==> src/rtl/ft_pkg.sv <==
// Shared types and constants for the lockstep fault-recovery path.
// Also used by the shadow GPR file, which is why the register count lives here.
package ft_pkg;

    localparam int unsigned FT_ADDR_WIDTH  = 5;
    localparam int unsigned FT_DATA_WIDTH  = 32;
    localparam int unsigned FT_HALT_CYCLES = 2;
    localparam int unsigned FT_CNT_WIDTH   = 8;

    // Number of architectural registers addressed by an addr_width-bit index
    function automatic int unsigned ft_num_regs(input int unsigned addr_width);
        return 32'd1 << addr_width;
    endfunction

    localparam int unsigned FT_NUM_REGS = ft_num_regs(FT_ADDR_WIDTH);

    typedef enum logic [2:0] {
        IDLE    = 3'd0,
        HALT    = 3'd1,
        RESTORE = 3'd2,
        PC      = 3'd3,
        RESUME  = 3'd4
    } ft_rec_state_e;

endpackage

==> src/rtl/ft_recovery_if.sv <==
// Bundle between the recovery block, the shadow GPR file / saved-PC register and the cores.
// master = recovery block, slave = the surrounding environment.
interface ft_recovery_if
    import ft_pkg::*;
#(
    parameter int unsigned ADDR_WIDTH = FT_ADDR_WIDTH,
    parameter int unsigned DATA_WIDTH = FT_DATA_WIDTH,
    parameter int unsigned CNT_WIDTH  = FT_CNT_WIDTH
);

    logic                  error_i;
    logic [DATA_WIDTH-1:0] spc_i;
    logic [ADDR_WIDTH-1:0] sgpr_raddr_o;
    logic [DATA_WIDTH-1:0] sgpr_rdata_i;
    logic                  rf_we_o;
    logic [ADDR_WIDTH-1:0] rf_waddr_o;
    logic [DATA_WIDTH-1:0] rf_wdata_o;
    logic                  pc_we_o;
    logic [DATA_WIDTH-1:0] pc_o;
    logic                  halt_o;
    logic                  resume_o;
    logic                  busy_o;
    logic [CNT_WIDTH-1:0]  rec_count_o;

    modport master (
        input  error_i, spc_i, sgpr_rdata_i,
        output sgpr_raddr_o, rf_we_o, rf_waddr_o, rf_wdata_o,
        output pc_we_o, pc_o, halt_o, resume_o, busy_o, rec_count_o
    );

    modport slave (
        output error_i, spc_i, sgpr_rdata_i,
        input  sgpr_raddr_o, rf_we_o, rf_waddr_o, rf_wdata_o,
        input  pc_we_o, pc_o, halt_o, resume_o, busy_o, rec_count_o
    );

endinterface

==> src/rtl/ft_recovery.sv <==
// Lockstep recovery sequencer: on a comparator mismatch, halt and drain both cores,
// copy shadow GPRs 1..N-1 into the core register files, reload the PC, then resume.
module ft_recovery
    import ft_pkg::*;
#(
    parameter int unsigned ADDR_WIDTH  = FT_ADDR_WIDTH,
    parameter int unsigned DATA_WIDTH  = FT_DATA_WIDTH,
    parameter int unsigned HALT_CYCLES = FT_HALT_CYCLES,
    parameter int unsigned CNT_WIDTH   = FT_CNT_WIDTH
) (
    input  logic          clk_i,
    input  logic          rst_i,
    ft_recovery_if.master bus
);

    localparam int unsigned NUM_REGS    = ft_num_regs(ADDR_WIDTH);
    localparam int unsigned DRAIN_WIDTH = (HALT_CYCLES > 1) ? $clog2(HALT_CYCLES) : 1;
    localparam logic [ADDR_WIDTH-1:0]  LAST_ADDR  = ADDR_WIDTH'(NUM_REGS - 1);
    localparam logic [ADDR_WIDTH-1:0]  FIRST_ADDR = ADDR_WIDTH'(1);
    localparam logic [DRAIN_WIDTH-1:0] LAST_DRAIN = DRAIN_WIDTH'(HALT_CYCLES - 1);

    ft_rec_state_e state_q, state_d;
    logic [ADDR_WIDTH-1:0]  addr_q, addr_d;
    logic [DRAIN_WIDTH-1:0] drain_q, drain_d;

    logic                  rf_we_q;
    logic [ADDR_WIDTH-1:0] rf_waddr_q;
    logic [DATA_WIDTH-1:0] rf_wdata_q;
    logic                  pc_we_q;
    logic [DATA_WIDTH-1:0] pc_q;
    logic                  halt_q;
    logic                  resume_q;
    logic                  busy_q;
    logic [CNT_WIDTH-1:0]  count_q;

    // Next-state, address counter and drain counter; both counters idle at zero
    always_comb begin
        state_d = state_q;
        addr_d  = '0;
        drain_d = '0;
        unique case (state_q)
            IDLE: begin
                if (bus.error_i) begin
                    state_d = HALT;
                end
            end
            HALT: begin
                if (drain_q == LAST_DRAIN) begin
                    state_d = RESTORE;
                    addr_d  = FIRST_ADDR;
                end else begin
                    drain_d = drain_q + DRAIN_WIDTH'(1);
                end
            end
            RESTORE: begin
                if (addr_q == LAST_ADDR) begin
                    state_d = PC;
                end else begin
                    addr_d = addr_q + ADDR_WIDTH'(1);
                end
            end
            PC:      state_d = RESUME;
            RESUME:  state_d = IDLE;
            default: state_d = IDLE;
        endcase
    end

    // State and output registers; the RF write lags the shadow read by one cycle
    always_ff @(posedge clk_i) begin
        if (rst_i) begin
            state_q    <= IDLE;
            addr_q     <= '0;
            drain_q    <= '0;
            rf_we_q    <= 1'b0;
            rf_waddr_q <= '0;
            rf_wdata_q <= '0;
            pc_we_q    <= 1'b0;
            pc_q       <= '0;
            halt_q     <= 1'b0;
            resume_q   <= 1'b0;
            busy_q     <= 1'b0;
            count_q    <= '0;
        end else begin
            state_q    <= state_d;
            addr_q     <= addr_d;
            drain_q    <= drain_d;
            rf_we_q    <= (state_q == RESTORE);
            rf_waddr_q <= (state_q == RESTORE) ? addr_q : '0;
            rf_wdata_q <= (state_q == RESTORE) ? bus.sgpr_rdata_i : '0;
            pc_we_q    <= (state_d == PC);
            pc_q       <= (state_d == PC) ? bus.spc_i : '0;
            halt_q     <= (state_d inside {HALT, RESTORE, PC});
            resume_q   <= (state_d == RESUME);
            busy_q     <= (state_d != IDLE);
            if ((state_d == RESUME) && (count_q != '1)) begin
                count_q <= count_q + CNT_WIDTH'(1);
            end
        end
    end

    assign bus.sgpr_raddr_o = addr_q;
    assign bus.rf_we_o      = rf_we_q;
    assign bus.rf_waddr_o   = rf_waddr_q;
    assign bus.rf_wdata_o   = rf_wdata_q;
    assign bus.pc_we_o      = pc_we_q;
    assign bus.pc_o         = pc_q;
    assign bus.halt_o       = halt_q;
    assign bus.resume_o     = resume_q;
    assign bus.busy_o       = busy_q;
    assign bus.rec_count_o  = count_q;

endmodule

==> src/flat_wrapper.sv <==
// flat-port wrapper written by rule: the top's interface ports become plain ports
module ft_recovery_flat import ft_pkg::*;
#(
    parameter int unsigned ADDR_WIDTH  = FT_ADDR_WIDTH,
    parameter int unsigned DATA_WIDTH  = FT_DATA_WIDTH,
    parameter int unsigned HALT_CYCLES = FT_HALT_CYCLES,
    parameter int unsigned CNT_WIDTH   = FT_CNT_WIDTH
)
  (clk_i, rst_i, bus_error_i, bus_spc_i, bus_sgpr_rdata_i, bus_sgpr_raddr_o, bus_rf_we_o, bus_rf_waddr_o, bus_rf_wdata_o, bus_pc_we_o, bus_pc_o, bus_halt_o, bus_resume_o, bus_busy_o, bus_rec_count_o);
  ft_recovery_if #(.ADDR_WIDTH(ADDR_WIDTH), .DATA_WIDTH(DATA_WIDTH), .CNT_WIDTH(CNT_WIDTH)) bus_i ();
  input  logic clk_i;
  input  logic rst_i;
  input wire logic [$bits(bus_i.error_i)-1:0] bus_error_i;
  input wire logic [$bits(bus_i.spc_i)-1:0] bus_spc_i;
  input wire logic [$bits(bus_i.sgpr_rdata_i)-1:0] bus_sgpr_rdata_i;
  output wire logic [$bits(bus_i.sgpr_raddr_o)-1:0] bus_sgpr_raddr_o;
  output wire logic [$bits(bus_i.rf_we_o)-1:0] bus_rf_we_o;
  output wire logic [$bits(bus_i.rf_waddr_o)-1:0] bus_rf_waddr_o;
  output wire logic [$bits(bus_i.rf_wdata_o)-1:0] bus_rf_wdata_o;
  output wire logic [$bits(bus_i.pc_we_o)-1:0] bus_pc_we_o;
  output wire logic [$bits(bus_i.pc_o)-1:0] bus_pc_o;
  output wire logic [$bits(bus_i.halt_o)-1:0] bus_halt_o;
  output wire logic [$bits(bus_i.resume_o)-1:0] bus_resume_o;
  output wire logic [$bits(bus_i.busy_o)-1:0] bus_busy_o;
  output wire logic [$bits(bus_i.rec_count_o)-1:0] bus_rec_count_o;
  assign bus_i.error_i = bus_error_i;
  assign bus_i.spc_i = bus_spc_i;
  assign bus_i.sgpr_rdata_i = bus_sgpr_rdata_i;
  assign bus_sgpr_raddr_o = bus_i.sgpr_raddr_o;
  assign bus_rf_we_o = bus_i.rf_we_o;
  assign bus_rf_waddr_o = bus_i.rf_waddr_o;
  assign bus_rf_wdata_o = bus_i.rf_wdata_o;
  assign bus_pc_we_o = bus_i.pc_we_o;
  assign bus_pc_o = bus_i.pc_o;
  assign bus_halt_o = bus_i.halt_o;
  assign bus_resume_o = bus_i.resume_o;
  assign bus_busy_o = bus_i.busy_o;
  assign bus_rec_count_o = bus_i.rec_count_o;
  ft_recovery #(.ADDR_WIDTH(ADDR_WIDTH), .DATA_WIDTH(DATA_WIDTH), .HALT_CYCLES(HALT_CYCLES), .CNT_WIDTH(CNT_WIDTH)) u_core (.clk_i(clk_i), .rst_i(rst_i), .bus(bus_i));
endmodule
==> config.mk <==
export PLATFORM = ihp-sg13g2
export DESIGN_NAME = ft_recovery_flat
export DESIGN_NICKNAME = d
export VERILOG_FILES = /design/src/rtl/ft_pkg.sv /design/src/rtl/ft_recovery_if.sv /design/src/rtl/ft_recovery.sv /design/src/flat_wrapper.sv
export SDC_FILE = /design/constraint.sdc
export NUM_CORES = 1
export LEC_CHECK = 0
export ABC_AREA = 1
export BUFFER_PORTS_ARGS = -buffer_cell sg13g2_buf_2
export CORE_MARGIN = 17
export CORE_UTILIZATION = 25
export DETAILED_ROUTE_END_ITERATION = 16
export GPL_ROUTABILITY_DRIVEN = 1
export HOLD_SLACK_MARGIN = 0.02
export SYNTH_ARGS = -nofsm -noshare
export SYNTH_HDL_FRONTEND = slang
export SYNTH_SLANG_ARGS = --single-unit
==> constraint.sdc <==
create_clock -name clk_i -period 0.97 [get_ports clk_i]
set_input_delay 0.194 -clock clk_i [delete_from_list [all_inputs] [get_ports clk_i]]
set_output_delay 0.194 -clock clk_i [all_outputs]
set_load 0.01 [all_outputs]
* After elaboration in Yosys (flattened, before gate mapping)
Cells that the tools add are included.
** Cells by class
- Add/sub/neg operators :: 3
- Equality and inequality tests :: 9
- Multiplexer cells :: 7
- Bitwise gates (word level) :: 3
- Reduce and logical (&&, ||, !) cells :: 7
** Operators with widths (number)
- equality test 3 x 2 -> 1 bit, second input constant :: 4
- one-hot mux 3 bit (4 select lines) :: 1
- one-hot mux 5 bit (2 select lines) :: 1
- two-way mux 3 bit :: 3
- adder 8 x 1 -> 8 bit, second input constant :: 1
- inequality test 8 bit, second input constant :: 1
- equality test 3 x 1 -> 1 bit, second input constant :: 2
- nonzero test 3 bit :: 2
- adder 5 x 1 -> 5 bit, second input constant :: 1
- equality test 5 bit, second input constant :: 1
- two-way mux 5 bit :: 1
- OR reduction 2 bit :: 2
- equality test 3 bit, second input constant :: 1
- logical NOT 3 bit :: 1
- NOT 1 bit :: 3
- OR reduction 3 bit :: 1
- adder 1 bit, second input constant :: 1
- logical AND 1 bit :: 1
- two-way mux 1 bit :: 1
** Word-level totals
- Register bits after elaboration :: 91
- Word-level logic and storage cells :: 41

* Longest topological paths before layout
Gate-level depths: netlist of run 1.
- Depth in word-level cells :: 6
- Gate-level depth with buffers :: 7
- Mapped depth without buffers :: 7

* Worst setup path before layout of run 1
OpenSTA, ideal clock, no wires.
- Kind :: flip-flop to flip-flop
- Start :: register u_core.count_q[2], in the netlist u_core.bus.rec_count_o[2]
- End :: register u_core.count_q[2], in the netlist u_core.bus.rec_count_o[2]
- Library setup time :: 0.122 ns
- Arrival :: 0.865 ns
- Path slack :: -0.017 ns
- Stages on the path, launching flop included :: 8
- Buffers on the path :: 1
- Clock period less this slack :: 0.987 ns
- Path through :: dfrbpq_1 > nand3_1 > nor3_2 > nand4_1 > buf_4 > nand2_2 > nand2_1 > a21oi_2
** On the way
- Cells in the longest elaborated chain, start to end :: 2
** Ends and longest elaborated chain
- from (decl) :: line ft_recovery.sv:34 : logic [CNT_WIDTH-1:0] count_q;
- from (signal assigned) :: line ft_recovery.sv:96 : count_q <= count_q + CNT_WIDTH'(1);
- parallel branches: the longest is 2 deep, another holds adder 8 x 1 -> 8 bit
Several ways; the timed one is not identified.
A chain may end at the register's enable or synchronous reset.

* Final worst setup path of run 1
- Start :: register u_core.count_q[0], in the netlist u_core.bus.rec_count_o[0]
- End :: register u_core.count_q[1], in the netlist u_core.bus.rec_count_o[1]
Same word-level chain as after synthesis.

==> Flow_metrics.wiki, run 1 <==
{| class="wikitable"
! Metric !! Value
|-
| Status || finished with violations
|-
| Failing checks || max-fanout violations, negative setup slack
|-
| Synthesized instance count || 253
|-
| Total track usage || between 4 and 5%
|-
| Top library cells by usage in the layout, fill and taps aside || buf_2 (157), tiehi (90), dfrbpq_1 (85)
|-
| Metal4 layer wire length in the routed design || 147 µm
|-
| # H-tree levels || 4
|-
| Data arrival time of the critical path || 1.22 ns
|-
| Hold path depth || 2
|-
| Category of the worst setup path capture point || flip-flop
|-
| Tapcell Cnt || 0
|-
| Cell count along the critical path || 7
|-
| Post-DR vias/cell || 4.23
|-
| Achievable frequency || approximately 960 MHz
|-
| Setup repair after global routing missed its margin || true
|-
| First-pass GRT wire length || 18400 µm
|-
| Power density over the cells || 940 nW/µm²
|-
| Worst Tran Pin Value || ~0.17 ns
|-
| Cells on worst reg2reg path || 7
|-
| Starting DRC count in detailed routing || 81
|-
| Count of state elements after synthesis || 90
|-
| Kind of cell adding the most delay to the critical path || simple AND/OR/NAND/NOR gates
|-
| Relative area change from synthesis to final layout || 67.1%
|-
| Startpoint kind of the worst setup timing path || flip-flop
|-
| Leakage power || 901 nW
|-
| Number of max-fanout violations in the final report || 1
|-
| Fraction of layout cells with a size suffix above 1 || 38.4%
|-
| Pre-CTS worst setup slack || -0.0657 ns
|-
| I/O Pins || 154
|-
| Worst Path Max Fanout || 7
|-
| First-pass detailed-route iteration total || 4
|-
| Data required time of the critical path || 1.15 ns
|-
| Source-to-sink clock delay at the later pin of the worst-skew pair || 0.30 ns
|-
| Sequence of cells on the critical path || nand3_1 -> nor3_2 -> nand4_1 -> buf_4 -> buf_1 -> a21oi_2 -> nor2_2
|-
| DR WL/cell || 22.4 µm
|-
| Maximum number of pins on one net before global-route repair || 17
|-
| Biggest cell delay along the critical path || 0.18 ns
|-
| DRC || 0
|-
| Final setup viols || 8
|-
| Inserted Clock Buffers || 17
|-
| Clock Skew || 0.00728 ns
|-
| Port Buffers || 153
|-
| Initial standard-cell utilization of the core || 25.4%
|-
| Slowest-stage cell, CP || dfrbpq_2
|-
| Part of the Yosys area used for sequential elements || around three quarters
|-
| Peak ir drop on the vdd network || between 0.01 and 0.015 V
|-
| Clock tree from TritonCTS || done
|-
| Hold slack final || 0.0456 ns
|-
| Distinct cell type count after synthesis || 23
|-
| Length of routed wiring on Metal2 || 7250 µm
|-
| Die X || 187 µm
|-
| # rows || 40
|-
| Min cycle time layout || 1.04 ns
|-
| Post-Route WL || 13300 µm
|-
| DIE AREA || between 30000 and 40000 µm²
|-
| Weighted congestion at the end of routability-driven global placement || ~0.57
|-
| Number of buffers between clock root and the deepest sink || 2
|-
| Remaining global-route overflow || 0
|-
| Total number of vias || around 2500
|-
| Number of pins with negative max-slew slack in the final report || 0
|-
| Post-synthesis average cell area || 23.2 µm²
|-
| Clock-pin slew on the worst setup and hold paths || ~0.03 ns
|-
| DP HPWL || 9950 µm
|-
| Post-route clock period utilization || 107%
|-
| Via count of the first global-routing pass || 2672
|-
| Diode insertion count for antenna repair || 0
|-
| Clock Root Buffer || buf_8
|-
| Antenna-violating nets left || 0
|-
| Buffer and inverter count on the worst path || 2
|-
| Metal3 WL post-DR || 5890 µm
|-
| Most frequent standard cell in the layout excluding fill and tap cells || buf_2
|-
| Count of maximum capacitance violations || 0
|-
| Clock sink count || 90
|-
| Number of nets in the finished design || roughly 650
|-
| Ys Warns || 1
|-
| Height of the chip || 187 µm
|-
| Hold Path Class || input port to flip-flop
|-
| Worst Slack Setup Final || -0.0694 ns
|-
| Category of the most critical setup path || flip-flop to flip-flop
|-
| Hold Vio Cnt, Final || 0
|-
| Post-Synthesis Cell Area || 5870 µm²
|-
| Number of antenna violations at the first check in global routing || 0
|-
| Slew Limit Headroom || between 90 and 100%
|-
| Core area || 23100 µm²
|}
==> cell usage after synthesis, drive strengths merged <==
master  instances  area share, %
a21o            2           0.43
nor2b          66             10
nor2           19            2.4
nand2          16            2.2
nand3           8            1.2
o21ai           1           0.15
xnor2           3           0.74
nand4           1           0.19
a21oi           7            1.4
dfrbpq         90             75
a22oi           1           0.18
inv            18            1.8
tiehi           1           0.12
nor3           10            1.9
buf             9            1.7
nand3b          1           0.22
==> per-layer routing <==
layer | GRT usage, % | part of all wire (%) | up-vias
Metal5 | 0 | 0 | -
Metal4 | 0 | 1.1 | 0
Metal3 | 8.12 | 44 | 22
Metal2 | 11.9 | 55 | 1045
Metal1 | - | - | 1444
==> timing repair <==
item | in CTS | in global routing
hold buffers | 24 | 6
hold endpoints to repair | 24 | 6
setup endpoints to repair | 8 | 63
pin swaps | 3 | 7
setup buffers | 4 | 9
gates resized for setup | 2 | 39
==> where the power goes <==
group / internal (mW) / switching [mW]
clock: 2.59 / 1.20
combinational: 0.223 / 0.123
sequential: 5.07 / 0.0105
total: 7.89 / 1.33
==> worst reg2reg max path, stage by stage (launching register included) <==
cell      delay, ns
dfrbpq_2       0.18
nand3_1        0.13
nor3_2         0.10
nand4_1        0.17
buf_4          0.14
buf_1          0.09
a21oi_2        0.07
nor2_2         0.04
==> cell type report <==
cell class              instances  area, µm²
clock inverters                 6       32.7
inverters                      18        109
clock buffers                  26        815
flip-flops and latches         90       4420
repair buffers                228       2440
tie cells                      90        653
fillers                      1403      13300
multi-input cells             135       1330
==> final timing paths <==
kind,from,slack [ns],endpoint
worst min register to register,u_core.drain_q$_SDFF_PP0_,0.29,u_core.drain_q$_SDFF_PP0_
worst min-delay path,bus_spc_i[1],0.05,u_core.bus.pc_o[1]$_SDFF_PP0_
worst max-delay path,u_core.bus.rec_count_o[0]$_SDFFE_PP0P_,-0.07,u_core.bus.rec_count_o[1]$_SDFFE_PP0P_
worst max register to register,u_core.bus.rec_count_o[0]$_SDFFE_PP0P_,-0.07,u_core.bus.rec_count_o[1]$_SDFFE_PP0P_
==> flip-flops by register name (all words and copies together), names as in the netlist, 2 cells and up <==
| signal | flops |
|---|---|
| u_core.bus.pc_o | 32 |
| u_core.bus.rf_wdata_o | 32 |
| u_core.bus.rec_count_o | 8 |
| u_core.bus.rf_waddr_o | 5 |
| u_core.bus.sgpr_raddr_o | 5 |
| u_core.state_q | 2 |
==> per-stage QoR <==
step	util [%]	total power [mW]	cells	area, µm²	setup TNS (ns)
global route	42.5	9.51	593	9800	-1.37
global placement	35.2	5.38	518	8120	0
detailed placement	35.2	5.38	518	8120	-0.315
floorplan	-	5.25	342	6520	-0.0187
finish	42.5	9.22	593	9800	-0.393
CTS	40.7	9.28	578	9400	-0.251
==> cells by family (layout without fill, tap and decap cells) <==
logic type      Yosys count  count (layout)  share of synthesized area, %
xor+xnor                  3               3                         0.742
simple gates            121             121                          18.3
flops                    90              90                          75.2
other cells               1              90                         0.124
buf+inv                  27             278                          3.50
compound gates           11              11                          2.13
No activity file was read; power rests on OpenSTA's default activity.
==> run 2, diff against run 1 <==
--- a/config.mk
+++ b/config.mk
@@ -6,5 +6,4 @@
 export NUM_CORES = 1
 export LEC_CHECK = 0
-export ABC_AREA = 1
 export BUFFER_PORTS_ARGS = -buffer_cell sg13g2_buf_2
 export CORE_MARGIN = 17
==> constraint.sdc (replaced) <==
create_clock -name clk_i -period 0.97 [get_ports clk_i]
set_input_delay 0.194 -clock clk_i [delete_from_list [all_inputs] [get_ports clk_i]]
set_output_delay 0.194 -clock clk_i [all_outputs]
set_load 0.05 [all_outputs]
==> run 2 against run 1 <==
Against the previous run: the run ends with max-fanout violations unresolved; clock-buffer cell count unchanged; sequential cell count is the same; wire length rose by 2.1%; final cell count fell by 3.0%; critical path depth fell by 2; worst hold slack hardly changed; design area about the same; via count decreased by 0.64%; combinational power down 5%; synthesized cell count shrank 5.1%; global-route usage up 0.17 points; non-clock buffer count shrank 4; critical path type unchanged; critical endpoint is now u_core.bus.pc_o[19]$_SDFF_PP0_; highest routed layer unchanged.
==> Flow_metrics.wiki, run 2 <==
{| class="wikitable"
! Metric !! Value
|-
| Number of max-fanout violations in the final report || 1 (unchanged)
|-
| Top library cells by usage in the layout, fill and taps aside || buf_2 (155), tiehi (90), dfrbpq_1 (79)
|-
| Via count of the first global-routing pass || 2571 (-3.8%)
|-
| DP HPWL || 10200 µm (+2.6%)
|-
| Slew Limit Headroom || 90.9% (-2.2 points)
|-
| Post-Synthesis Cell Area || 5840 µm² (-0.40%)
|-
| Number of antenna violations at the first check in global routing || 0 (unchanged)
|-
| Launching instance or port of the critical path || u_core.bus.sgpr_raddr_o[0]$_SDFF_PP0_
|-
| Hold Path Class || input port to flip-flop
|-
| Distinct cell type count after synthesis || 26 (+13%)
|-
| Number of pins with negative max-slew slack in the final report || 0 (unchanged)
|-
| Inserted Clock Buffers || 17 (unchanged)
|-
| Pre-CTS worst setup slack || -0.157 ns (-0.0909 ns)
|-
| Placed insts || 499 (-3.7%)
|-
| Achievable frequency || 1050 MHz (+9.2%)
|-
| Failing checks || max-fanout violations
|-
| Sequential power share || 55.4% (+0.3 points)
|-
| Most frequent standard cell in the layout excluding fill and tap cells || buf_2
|-
| Kind of cell adding the most delay to the critical path || simple AND/OR/NAND/NOR gates
|-
| Top post-synthesis cells by area || dfrbpq_1 (75%), and2_1 (11%), nor3_1 (2.0%)
|-
| Data arrival time of the critical path || 1.13 ns (-0.09 ns)
|-
| Ys Warns || 1 (unchanged)
|-
| First-pass detailed-route iteration total || 3 (-1)
|-
| Clk pwr share || 41.0% (about the same)
|-
| Weighted congestion at the end of routability-driven global placement || 0.508 (-11%)
|-
| Fraction of layout cells with a size suffix above 1 || 36.0% (-2.4 points)
|-
| Post-synthesis average cell area || 24.3 µm² (+5.0%)
|-
| Startpoint of the lowest-slack hold path || bus_spc_i[15]
|-
| # H-tree levels || 4 (unchanged)
|-
| Final setup viols || 0 (-8)
|-
| Cell types with the highest counts after synthesis || dfrbpq_1 (90), and2_1 (71), nor3_1 (13), nor2_1 (8), inv_1 (7)
|-
| Leakage power || 871 nW (-3.4%)
|-
| Length of routed wiring on Metal2 || 8360 µm (+15%)
|-
| Post-route clock period utilization || 98.1% (-9.1 points)
|-
| Sequence of cells on the critical path || nand4_1 -> nor4_2 -> buf_8 -> buf_8 -> and2_1
|-
| Post-synth top area share || 75.5% (+0.30 points)
|-
| Remaining global-route overflow || 0 (unchanged)
|-
| Clock-pin slew on the worst setup and hold paths || 0.03 ns (about the same)
|-
| Metal3 WL post-DR || 5200 µm (-12%)
|-
| Relative area change from synthesis to final layout || 67.8%
|-
| Tapcell Cnt || 0 (unchanged)
|-
| Total number of vias || 2495 (-0.64%)
|-
| Post-synthesis cell type with the largest combined area || dfrbpq_1
|-
| # rows || 39 (-2.5%)
|-
| DRC || 0 (unchanged)
|-
| Part of the Yosys area used for sequential elements || 75.5% (+0.30 points)
|-
| Clock tree from TritonCTS || done
|-
| Maximum number of pins on one net before global-route repair || 17 (unchanged)
|-
| Number of nets in the finished design || 629 (-2.8%)
|-
| I/O Pins || 154 (unchanged)
|-
| Source-to-sink clock delay at the later pin of the worst-skew pair || 0.30 ns (about the same)
|-
| Startpoint of the worst register-to-register path || u_core.bus.sgpr_raddr_o[0]$_SDFF_PP0_
|-
| Slack of the worst reg-to-reg path || 0.02 ns (+0.09 ns)
|-
| Status || finished with violations
|-
| Power density over the cells || 932 nW/µm² (-0.86%)
|-
| Post-Route WL || 13600 µm (+2.1%)
|-
| Worst Path Max Fanout || 8 (+1)
|-
| Category of the worst setup path capture point || flip-flop
|-
| Number of non-filler instances in the completed layout || 575 (-3.0%)
|-
| Hold slack final || 0.0458 ns (+0.000167 ns)
|-
| Buffer and inverter count on the worst path || 2 (unchanged)
|-
| Core area || 22400 µm² (-2.8%)
|-
| Layout Utilization || 43.7% (+1.2 points)
|-
| Clock Root Buffer || buf_8
|-
| Initial standard-cell utilization of the core || 26.0% (+0.63 points)
|-
| Clock sink count || 90 (unchanged)
|-
| Peak ir drop on the vdd network || 0.0108 V (-6.7%)
|-
| Data required time of the critical path || 1.15 ns (about the same)
|-
| Slowest-stage cell, CP || dfrbpq_2
|-
| Diode insertion count for antenna repair || 0 (unchanged)
|-
| Count of state elements after synthesis || 90 (unchanged)
|-
| Post-DR vias/cell || 4.34 (+2.5%)
|-
| Starting DRC count in detailed routing || 115 (+42%)
|-
| Category of the most critical setup path || flip-flop to flip-flop
|-
| Most common flop cell mapped by yosys || dfrbpq_1
|-
| Synthesized instance count || 240 (-5.1%)
|-
| Metal4 layer wire length in the routed design || 5 µm (-97%)
|-
| Cell with the most instances on the worst path || buf_8
|-
| DIE AREA || 34900 µm² (-0.33%)
|-
| Height of the chip || 187 µm (-0.17%)
|-
| Clock Skew || 0.00948 ns (+0.00221 ns)
|-
| Portion of total power attributed to combinational logic || 3.6% (-0.2 points)
|-
| Final Power || 9.14 mW (-0.84%)
|-
| Number of buffers between clock root and the deepest sink || 2 (unchanged)
|-
| Hold Vio Cnt, Final || 0 (unchanged)
|-
| Min cycle time layout || 0.951 ns (-0.0880 ns)
|-
| Worst Slack Setup Final || 0.0186 ns (+0.0880 ns)
|-
| Setup repair after global routing missed its margin || true
|-
| Die X || 187 µm (-0.17%)
|-
| Net switching power || 1.30 mW (-2.1%)
|-
| Count of maximum capacitance violations || 0 (unchanged)
|-
| DR WL/cell || 23.6 µm (+5.3%)
|-
| Worst Tran Pin Value || 0.229 ns (+0.0558 ns)
|-
| Cell with the most instances after synthesis || dfrbpq_1
|-
| First-pass GRT wire length || 19200 µm (+3.8%)
|-
| Port Buffers || 153 (unchanged)
|-
| Biggest cell delay along the critical path || 0.18 ns (about the same)
|-
| Antenna-violating nets left || 0 (unchanged)
|-
| Total track usage || 5.08% (+0.17 points)
|-
| Number of inserted filler cells in the final layout || 1311 (-6.6%)
|-
| Net Sw Frac || 14.3% (-0.18 points)
|-
| Startpoint kind of the worst setup timing path || flip-flop
|-
| Int Pwr || 7.84 mW (-0.63%)
|}
## run 2: cell types whose count changed after synthesis, moves of 5 or more
cell / change
and2_1: +71
nor2b_1: -64
nor2_1: -10
inv_1: -8
nand2_1: -7
nand3_1: -6
nor3_1: +6
buf_1: +5
## run 2: power groups by stage
stage	Combinational, mW	Clock [mW]	Sequential [mW]
2_1_floorplan	0.0635	0	5.14
3_3_place_gp	0.208	0	5.11
3_5_place_dp	0.210	0	5.11
4_1_cts	0.266	3.85	5.06
5_1_grt	0.355	4.00	5.06
6_report	0.328	3.75	5.06
## run 2: area by class of cell
cell class	instances	area, µm²	share of cell area (%)
Clock inverter	6	32.7	0.333
Clock buffer	26	815	8.31
Multi-Input combinational cell	132	1280	13.1
Sequential cell	90	4430	45.2
Timing Repair Buffer	224	2550	26.0
Tie cell	90	653	6.66
Inverter	7	39.9	0.407
## run 2: cells by family after synthesis
logic type | share of synthesized area [%]
multiplexers | 0.621
buffers and inverters | 2.86
XOR/XNOR | 0.994
other | 0.124
flip-flops | 75.5
AO/OA/AOI/OAI | 1.40
AND/OR/NAND/NOR | 18.5
## run 2: worst paths after layout
path | depth (start not counted) | end
max | 5 | u_core.bus.pc_o[19]$_SDFF_PP0_
max reg2reg | 5 | u_core.bus.pc_o[19]$_SDFF_PP0_
min | 2 | u_core.bus.pc_o[15]$_SDFF_PP0_
min reg2reg | 1 | u_core.drain_q$_SDFF_PP0_
## run 2: what timing repair did
| action | CTS | global route |
|---|---|---|
| endpoints found under the setup margin | 23 | 42 |
| setup buffers | 0 | 2 |
| resized for setup | 15 | 14 |
| hold buffers | 21 | 21 |
| gates cloned | 0 | 0 |
| hold endpoints to repair | 21 | 21 |
| pin swaps | 2 | 8 |
## run 2: metal layers
layer	GRT usage (%)	up-vias	part of all wire (%)
Metal5	0	-	0
Metal4	0	0	0.037
Metal3	7.48	2	38
Metal2	13.5	1073	62
Metal1	-	1420	-
## run 2: through the flow
step / area [µm²] / setup TNS (ns)
final: 9810 / 0
after floorplan: 6520 / -6.69
after CTS: 9370 / 0
after detailed placement: 8100 / -2.18
after global placement: 8090 / -0.245
after global routing: 9810 / -0.512
==> run 3, diff against run 2 <==
Settings changed: SKIP_CTS_REPAIR_TIMING set to 1.
Clock period 0.97 ns to 1 ns, I/O delays scaled along.
==> run 3 against run 2 <==
Against the previous run: the run ends with max-fanout violations, negative setup slack unresolved; worst setup slack worse by 0.032 ns; sequential power shrank 3%; design area is 2.6% lower; critical endpoint is now u_core.bus.pc_o[4]$_SDFF_PP0_; largest cell class unchanged.
==> Flow_metrics.wiki, run 3 (synthesis results as in run 2) <==
{| class="wikitable"
! Metric !! Value
|-
| Initial standard-cell utilization of the core || 26.0% (unchanged)
|-
| Clock Root Buffer || buf_8
|-
| Startpoint kind of the worst setup timing path || flip-flop
|-
| Slew Limit Headroom || 92.5% (+1.7 points)
|-
| Cell with the most instances on the worst path || buf_16
|-
| Min cycle time layout || 1.01 ns (+0.0618 ns)
|-
| Clock-pin slew on the worst setup and hold paths || 0.03 ns (about the same)
|-
| Achievable frequency || 987 MHz (-6.1%)
|-
| Clock sink count || 90 (unchanged)
|-
| Height of the chip || 187 µm (unchanged)
|-
| Number of max-fanout violations in the final report || 1 (unchanged)
|-
| Die X || 187 µm (unchanged)
|-
| Source-to-sink clock delay at the later pin of the worst-skew pair || 0.29 ns (about the same)
|-
| DIE AREA || 34900 µm² (unchanged)
|-
| Placed Area || 8100 µm² (unchanged)
|-
| Post-route clock period utilization || 101% (+3.2 points)
|-
| Clock Skew || 0.00705 ns (-0.00243 ns)
|-
| Maximum number of pins on one net before global-route repair || 17 (unchanged)
|-
| Hold Path Class || input port to flip-flop
|-
| Final setup viols || 8 (+8)
|-
| Port Buffers || 153 (unchanged)
|-
| Number of buffers between clock root and the deepest sink || 2 (unchanged)
|-
| Count of maximum capacitance violations || 0 (unchanged)
|-
| Tapcell Cnt || 0 (unchanged)
|-
| Leakage power || 876 nW (+0.57%)
|-
| Accumulated negative setup slack || -0.0431 ns (-0.0431 ns)
|-
| Slowest-stage cell, CP || dfrbpq_2
|-
| Data required time of the critical path || 1.18 ns (+0.03 ns)
|-
| Total non-filler cell area in the finished layout || 9550 µm² (-2.6%)
|-
| Number of pins with negative max-slew slack in the final report || 0 (unchanged)
|-
| Fraction of layout cells with a size suffix above 1 || 36.4% (+0.45 points)
|-
| Remaining global-route overflow || 0 (unchanged)
|-
| Biggest cell delay along the critical path || 0.19 ns (about the same)
|-
| Failing checks || max-fanout violations, negative setup slack
|-
| Top library cells by usage in the layout, fill and taps aside || buf_2 (152), tiehi (90), dfrbpq_1 (80)
|-
| Most frequent standard cell in the layout excluding fill and tap cells || buf_2
|-
| Weighted congestion at the end of routability-driven global placement || 0.523 (+3.0%)
|-
| DR WL/cell || 23.1 µm (-2.2%)
|-
| DP HPWL || 10100 µm (-0.99%)
|-
| Status || finished with violations
|-
| Number of nets in the finished design || 611 (-2.9%)
|-
| Worst Path Max Fanout || 7 (-1)
|-
| Power density over the cells || 925 nW/µm² (-0.77%)
|-
| Total track usage || 4.78% (-0.30 points)
|-
| Clock tree from TritonCTS || done
|-
| Sequence of cells on the critical path || nand4_1 -> nor4_2 -> buf_8 -> buf_16 -> buf_16 -> and2_1
|-
| Worst Tran Pin Value || 0.188 ns (-0.0414 ns)
|-
| Diode insertion count for antenna repair || 0 (unchanged)
|-
| Data arrival time of the critical path || 1.19 ns (+0.06 ns)
|-
| Via count of the first global-routing pass || 2513 (-2.3%)
|-
| Category of the most critical setup path || flip-flop to flip-flop
|-
| Inserted Clock Buffers || 17 (unchanged)
|-
| First-pass GRT wire length || 18200 µm (-5.1%)
|-
| Hold slack final || 0.0547 ns (+0.00892 ns)
|-
| Number of antenna violations at the first check in global routing || 0 (unchanged)
|-
| Core area || 22400 µm² (unchanged)
|-
| Worst Slack Setup Final || -0.0132 ns (-0.0318 ns)
|-
| Peak ir drop on the vdd network || 0.00776 V (-28%)
|-
| Setup repair after global routing missed its margin || true
|-
| Slack of the worst reg-to-reg path || -0.01 ns (-0.03 ns)
|-
| Antenna-violating nets left || 0 (unchanged)
|-
| Hold Vio Cnt, Final || 0 (unchanged)
|-
| Post-DR vias/cell || 4.29 (-1.2%)
|-
| DRC || 0 (unchanged)
|-
| First-pass detailed-route iteration total || 4 (+1)
|-
| Final Power || 8.84 mW (-3.3%)
|-
| Post-Route WL || 12900 µm (-5.2%)
|-
| Total number of vias || 2387 (-4.3%)
|-
| Starting DRC count in detailed routing || 113 (-1.7%)
|-
| Relative area change from synthesis to final layout || 63.5%
|-
| # H-tree levels || 4 (unchanged)
|-
| # rows || 39 (unchanged)
|-
| Category of the worst setup path capture point || flip-flop
|-
| I/O Pins || 154 (unchanged)
|}
run 3: changes by cell type in the layout (fill, tap and decap cells not counted), moves of 2 or more:
cell           before  now
buf_4               2    4
buf_8              14   11
buf_2             155  152
buf_1              20   24
dlygate4sd3_1      42   21
buf_16             17   20
run 3: worst paths after layout:
path              cells past startpoint                                  start                              endpoint
setup / recovery                      6  u_core.bus.sgpr_raddr_o[2]$_SDFF_PP0_         u_core.bus.pc_o[4]$_SDFF_PP0_
hold / removal                        2                   bus_sgpr_rdata_i[17]  u_core.bus.rf_wdata_o[17]$_SDFF_PP0_
setup reg to reg                      6  u_core.bus.sgpr_raddr_o[2]$_SDFF_PP0_         u_core.bus.pc_o[4]$_SDFF_PP0_
hold reg to reg                       1              u_core.drain_q$_SDFF_PP0_             u_core.drain_q$_SDFF_PP0_
run 3: critical path, delay by kind of cell (launching register included):
| family | cells | cell delay [ns] |
|---|---|---|
| simple gates | 3 | 0.44 |
| buf+inv | 3 | 0.28 |
| flops | 1 | 0.19 |
run 3: area by class of cell:
type | instances | area [µm²]
Tie cell | 90 | 653
Clock buffer | 26 | 815
Fill cell | 1366 | 12900
Inverter | 7 | 39.9
Timing Repair Buffer | 206 | 2310
Sequential cell | 90 | 4430
Multi-Input combinational cell | 132 | 1280
Clock inverter | 6 | 32.7
run 3: report_power, final:
group          internal (mW)  switching [mW]
Sequential              4.90         0.00744
Clock                   2.51            1.14
Combinational          0.144           0.125
Total                   7.56            1.28
run 3: metal layers:
layer   wire length [µm]  global-route usage [%]  vias up  share of wire [%]
Metal4                30                       0        0               0.23
Metal2              7350                    11.8     1010                 57
Metal1                 -                       -     1373                  -
Metal5                 0                       0        -                  0
Metal3              5470                    7.70        4                 43
run 3: per-stage QoR:
step	worst slack, ns	instances	utilization, %
2_1_floorplan	-0.180	329	-
5_1_grt	-0.0576	557	42.6
3_5_place_dp	-0.161	500	36.1
4_1_cts	-0.115	532	39.9
6_report	-0.0132	557	42.6
3_3_place_gp	-0.100	500	36.1
